--- src/rtl/regfile_pkg.sv ---
// Shared constants and types for the LEGv8 decode-stage register file.
package regfile_pkg;

    localparam int DATA_W   = 64;
    localparam int ADDR_W   = 5;
    localparam int NREGS    = 32;
    localparam int ZERO_REG = 31;

    typedef logic [DATA_W-1:0] word_t;
    typedef logic [ADDR_W-1:0] reg_idx_t;

endpackage

--- src/rtl/mux_32_1.sv ---
// Single-bit 32:1 multiplexer slice; one slice per data bit per read port.
module mux_32_1
    import regfile_pkg::*;
(
    input  logic [NREGS-1:0] d_i,
    input  reg_idx_t         sel_i,
    output logic             y_o
);

    logic [15:0] lvl1;
    logic [7:0]  lvl2;
    logic [3:0]  lvl3;
    logic [1:0]  lvl4;

    // Balanced 2:1 tree, low select bit resolved first.
    always_comb begin
        lvl1 = '0;
        lvl2 = '0;
        lvl3 = '0;
        lvl4 = '0;
        for (int i = 0; i < 16; i++) begin
            lvl1[i] = sel_i[0] ? d_i[2*i+1] : d_i[2*i];
        end
        for (int i = 0; i < 8; i++) begin
            lvl2[i] = sel_i[1] ? lvl1[2*i+1] : lvl1[2*i];
        end
        for (int i = 0; i < 4; i++) begin
            lvl3[i] = sel_i[2] ? lvl2[2*i+1] : lvl2[2*i];
        end
        for (int i = 0; i < 2; i++) begin
            lvl4[i] = sel_i[3] ? lvl3[2*i+1] : lvl3[2*i];
        end
        y_o = sel_i[4] ? lvl4[1] : lvl4[0];
    end

endmodule

--- src/rtl/reg_64.sv ---
// One general-purpose register: loads d_i on a rising clk when en_i is high,
// clears asynchronously on reset.
module reg_64 #(
    parameter int W = regfile_pkg::DATA_W
) (
    input  logic         clk,
    input  logic         reset,
    input  logic         en_i,
    input  logic [W-1:0] d_i,
    output logic [W-1:0] q_o
);

    logic [W-1:0] data_q;
    logic [W-1:0] data_d;

    // Next state: load new data when enabled, otherwise hold.
    always_comb begin
        data_d = en_i ? d_i : data_q;
    end

    // State register with asynchronous clear.
    always_ff @(posedge clk or posedge reset) begin
        if (reset) begin
            data_q <= '0;
        end else begin
            data_q <= data_d;
        end
    end

    assign q_o = data_q;

endmodule

--- src/rtl/reg_file_bypass.sv ---
// 32 x 64-bit LEGv8 register file: two combinational read ports, one
// synchronous write port, optional same-cycle write-to-read forwarding.
// X31 (XZR) is not stored: it reads zero and swallows writes.
// The read path is built from 32:1 bit slices, so ADDR_W must stay 5.
module reg_file_bypass #(
    parameter int DATA_W   = 64,
    parameter int ADDR_W   = 5,
    parameter int ZERO_REG = 31,
    parameter int BYPASS   = 1
) (
    input  logic              clk,
    input  logic              reset,
    input  logic              RegWrite,
    input  logic [ADDR_W-1:0] WriteRegister,
    input  logic [DATA_W-1:0] WriteData,
    input  logic [ADDR_W-1:0] ReadRegister1,
    input  logic [ADDR_W-1:0] ReadRegister2,
    output logic [DATA_W-1:0] ReadData1,
    output logic [DATA_W-1:0] ReadData2
);

    import regfile_pkg::*;

    localparam logic [ADDR_W-1:0] ZERO_IDX = ADDR_W'(ZERO_REG);

    // Per-register write enables (one-hot or all zero).
    logic [NREGS-1:0]             wr_en;
    // Register contents, indexed [register][bit].
    logic [NREGS-1:0][DATA_W-1:0] reg_q;
    // Same contents transposed to [bit][register] for the bit-slice muxes.
    logic [DATA_W-1:0][NREGS-1:0] col;
    // Raw mux-bank outputs before the bypass/zero stage.
    logic [DATA_W-1:0]            mux1;
    logic [DATA_W-1:0]            mux2;
    logic                         byp1;
    logic                         byp2;

    // 5:32 decoder gated by RegWrite; XZR never enabled, nothing written in reset.
    // A gated-off RegWrite forces every enable low regardless of WriteRegister.
    always_comb begin
        wr_en = '0;
        for (int r = 0; r < NREGS; r++) begin
            wr_en[r] = RegWrite && !reset && (r != ZERO_REG) &&
                       (WriteRegister == ADDR_W'(r));
        end
    end

    // One register instance per general register; XZR is a constant zero.
    for (genvar r = 0; r < NREGS; r++) begin : g_regs
        if (r == ZERO_REG) begin : g_zero
            assign reg_q[r] = '0;
        end else begin : g_reg
            reg_64 #(
                .W (DATA_W)
            ) u_reg (
                .clk   (clk),
                .reset (reset),
                .en_i  (wr_en[r]),
                .d_i   (WriteData),
                .q_o   (reg_q[r])
            );
        end
    end

    // Regroup register bits so each mux slice sees one bit of every register.
    always_comb begin
        col = '0;
        for (int b = 0; b < DATA_W; b++) begin
            for (int r = 0; r < NREGS; r++) begin
                col[b][r] = reg_q[r][b];
            end
        end
    end

    // Two banks of 32:1 bit slices, one per read port.
    for (genvar b = 0; b < DATA_W; b++) begin : g_bits
        mux_32_1 u_mux1 (
            .d_i   (col[b]),
            .sel_i (ReadRegister1),
            .y_o   (mux1[b])
        );
        mux_32_1 u_mux2 (
            .d_i   (col[b]),
            .sel_i (ReadRegister2),
            .y_o   (mux2[b])
        );
    end

    // Forwarding condition per port; suppressed in reset and for XZR.
    always_comb begin
        byp1 = (BYPASS != 0) && RegWrite && !reset &&
               (WriteRegister != ZERO_IDX) && (WriteRegister == ReadRegister1);
        byp2 = (BYPASS != 0) && RegWrite && !reset &&
               (WriteRegister != ZERO_IDX) && (WriteRegister == ReadRegister2);
    end

    // Final 2:1 bypass stage; XZR reads force zero whatever else is going on.
    always_comb begin
        if (ReadRegister1 == ZERO_IDX) begin
            ReadData1 = '0;
        end else if (byp1) begin
            ReadData1 = WriteData;
        end else begin
            ReadData1 = mux1;
        end

        if (ReadRegister2 == ZERO_IDX) begin
            ReadData2 = '0;
        end else if (byp2) begin
            ReadData2 = WriteData;
        end else begin
            ReadData2 = mux2;
        end
    end

endmodule

--- config.mk ---
export PLATFORM = ihp-sg13g2
export DESIGN_NAME = reg_file_bypass
export DESIGN_NICKNAME = d
export VERILOG_FILES = /design/src/rtl/regfile_pkg.sv /design/src/rtl/mux_32_1.sv /design/src/rtl/reg_64.sv /design/src/rtl/reg_file_bypass.sv
export SDC_FILE = /design/constraint.sdc
export NUM_CORES = 2
export LEC_CHECK = 0
export BUFFER_PORTS_ARGS = -buffer_cell sg13g2_buf_2
export CAP_MARGIN = 20
export CORE_MARGIN = 24
export CORE_UTILIZATION = 37
export DETAILED_ROUTE_END_ITERATION = 8
export PLACE_DENSITY_LB_ADDON = 0.08
export SYNTH_ARGS = -nofsm -noshare
export SYNTH_HDL_FRONTEND = slang
export SYNTH_SLANG_ARGS = --single-unit
--- constraint.sdc ---
create_clock -name clk -period 44 [get_ports clk]
set_input_delay 6.6 -clock clk [delete_from_list [all_inputs] [get_ports clk]]
set_output_delay 6.6 -clock clk [all_outputs]
set_load 0.005 [all_outputs]
==> summary.md <==
| Metric | Value |
|---|---|
| Post-route ant nets | 0 |
| Critical-path cell list | buf_2 > buf_1 > buf_1 > buf_1 > buf_1 > buf_1 > buf_1 > buf_1 > buf_1 > mux2_1 > a221oi_1 > nor3_1 > a221oi_1 > a221oi_1 > a21o_1 > buf_2 |
| Initial Util | 0.373 |
| Most frequent CP cell | buf_1 |
| CP endpoint kind | output port |
| Vias in the first global route | 79.6k |
| Layout fillers | 31.5k |
| Critical Path AT | 10.81 ns |
| Share of post-route cells with drive strength above 1 | 0.0657 |
| Hold Fails Final Rpt | 0 |
| Status | finished with violations |
| Total CTS buffers | 321 |
| Synth warn | 1 |
| Comb pwr share | 0.113 |
| Slowest stage cell, crit path | buf_1 |
| Sw Share | 0.192 |
| Worst R2R Path Depth | 1 |
| Gpl congestion | 0.489 |
| Crit start category | primary input |
| Final instance area | 215000 µm² |
| Clock group share of total power | 0.330 |
| Flop pwr share | 0.557 |
| Layout net count | 9190 |
| Failing checks | max-fanout violations |
| Slew margin rel. | 0.302 |
| Total gr overflow | 0 |
| Final Hold Slack | 0.325 ns |
| WHS Path Cells | 1 |
| All-Layer GR Usage | 0.132 |
| Leak | 21900 nW |
| Post-Synthesis Cells | 8027 |
| Synthesized flop and latch total | 1984 |
| Int Pwr | 4.16 mW |
| Worst Max-Slew Pin Slew | 1.75 ns |
| Inst Count DP | 8784 |
| Synth cell count leaders | mux2_1, dfrbpq_1, mux4_1, o21ai_1, buf_8 |
| Clk Latency, worst-skew pair | 0.45 ns |
| Worst VDD drop | 0.000280 V |
| Max-cap violations | 0 |
| Initial antenna violation count | 26 |
| Ports | 210 |
| Post-CTS setup buffers | 0 |
| Critical path required time | 37.40 ns |
| Clock Skew | 0 ns |
| DP Area | 200000 µm² |
| CTS Hold Bufs | 0 |
| Synth top area cells | dfrbpq_1, mux2_1, mux4_1 |
| Placement row count | 194 |
| Fmax | 57.4 MHz |
| Critical path peak fanout | 8 |
| Sequential share of the synthesized area | 0.481 |
| DRC viols | 0 |
| Top cell type's share of synthesized area | 0.481 |
| Min Tclk post-route | 17.41 ns |
| Core area | 542000 µm² |
| WL/cell | 72.5 µm |
| Die X-Extent | 787 µm |
| First-pass GRT wire length | 875000 µm |
| Yosys top cell by area | dfrbpq_1 |
| # resized after CTS | 0 |
| H-tree depth | 6 |
| Cell Count, Final, Fillers Out | 9118 |
| Net count after synthesis | 8109 |
| Area Overhead vs Synth | 6.60% |
| Max reg flops | 1984 |
| Synth Flop Type | dfrbpq_1 |
| Crit share post-route | 0.396 |
| Detailed Place HPWL | 495000 µm |
| Clock Sinks | 1984 |
| Psw | 0.994 mW |
| Kind of critical path | primary input to output port |
| Max-fanout violation count | 1 |
| Setup total negative slack | 0 ns |
| RSZ-0062 raised after global routing | no |
| Cell Pwr Density | 24.0 nW/µm² |
| CTS tree | done |
| Total wire length | 661000 µm |
| Vias | 76.9k |
| Initial DRC count | 5917 |
| Finish-stage setup viols | 0 |
| Drt via density | 8.44 |
| N_taps | 0 |
| Netlist cell types | 38 |
| Synthesized area | 202000 µm² |
| Port bufs | 209 |
| Pins Over Slew Limit | 0 |
| Worst-path clk slew | 0.02 ns |
| Top-count cell post-synth | mux2_1 |
| CP max stage delay | 0.48 ns |
| Syn_area_per_cell | 25.2 µm² |
| Die height | 787 µm |
| Die area | 619000 µm² |
| Largest net degree at the start of global routing | 9 |
| Root buffer cell | buf_16 |
| DR pass1 iterations | 5 |
| Max Buffers Root-to-Sink | 4 |
| Min-delay worst type | flop to flop |
## layout make-up
class	instances	area [µm²]	share of cell area
antenna	4	21.8	0.000101
clock buffer	329	14900	0.0693
inverter	72	408	0.00190
multi-input combinational	4985	89700	0.417
sequential	1984	97200	0.451
timing repair buffer	1744	13100	0.0607
## cell families after synthesis
| kind of cell | after synthesis | synth area share |
|---|---|---|
| AO/OA/AOI/OAI | 1068 | 0.0583 |
| XOR/XNOR | 9 | 0.000647 |
| buffers and inverters | 1058 | 0.0748 |
| flip-flops | 1984 | 0.481 |
| multiplexers | 3061 | 0.348 |
| AND/OR/NAND/NOR | 847 | 0.0367 |
## routing by layer
metal,vias up,track usage,share of wire,wire length [µm]
Metal1,35000,-,-,-
Metal2,39600,0.303,0.49,324000
Metal3,2281,0.226,0.47,312000
Metal4,69,0.00643,0.037,24700
Metal5,-,0.000302,0.00092,607
## layout by cell type, fill, tap and decap left out, drive strengths merged
master and n:
nor4 16, and2 44, nand3 81, mux2 2318, nor3 68, nand3b 7
a21o 45, a221oi 260, or2 20, or4 1, o21ai 333, a21oi 147
xor2 8, nand4 12, xnor2 1, antennanp 4, dfrbpq 1984, and4 3
nand2 191, buf 2073, nand2b 215, or3 3, and3 8, nor2b 25
a22oi 283, inv 72, nor2 153, mux4 743
## power groups by stage
stage               Clock, mW  Sequential [mW]  Combinational [mW]
global placement            0             2.89               0.580
floorplan                   0             3.17               0.433
CTS                      1.68             2.88               0.582
global route             1.75             2.90               0.623
finish                   1.71             2.88               0.583
detailed placement          0             2.90               0.579
## worst paths after layout
kind                                                     start                        endpoint  slack [ns]
worst max register to register  g_regs[16].g_reg.u_reg.q_o[55]  g_regs[16].g_reg.u_reg.q_o[55]       43.53
worst min register to register   g_regs[5].g_reg.u_reg.q_o[26]   g_regs[5].g_reg.u_reg.q_o[26]        0.32
worst min-delay path             g_regs[5].g_reg.u_reg.q_o[26]   g_regs[5].g_reg.u_reg.q_o[26]        0.32
worst max-delay path                          ReadRegister1[0]                   ReadData1[23]       26.59
min in group asynchronous                                reset    g_regs[6].g_reg.u_reg.q_o[5]        6.51
max in group asynchronous                                reset   g_regs[0].g_reg.u_reg.q_o[40]       34.30
## critical path, delay by kind of cell
kind / cells / cell delay, ns
buffers and inverters: 10 / 3.21
AOI/OAI and AO/OA: 4 / 0.65
and+or+nand+nor: 1 / 0.09
muxes: 1 / 0.22
## stage by stage
step / utilization / setup slack [ns] / total power, mW
2_1_floorplan: - / 4.03 / 3.60
3_3_place_gp: 0.370 / 26.69 / 3.47
3_5_place_dp: 0.370 / 26.65 / 3.48
4_1_cts: 0.397 / 26.63 / 5.14
5_1_grt: 0.397 / 26.34 / 5.27
6_report: 0.397 / 26.59 / 5.18
Note: power is estimated with default switching activity, not from simulation.
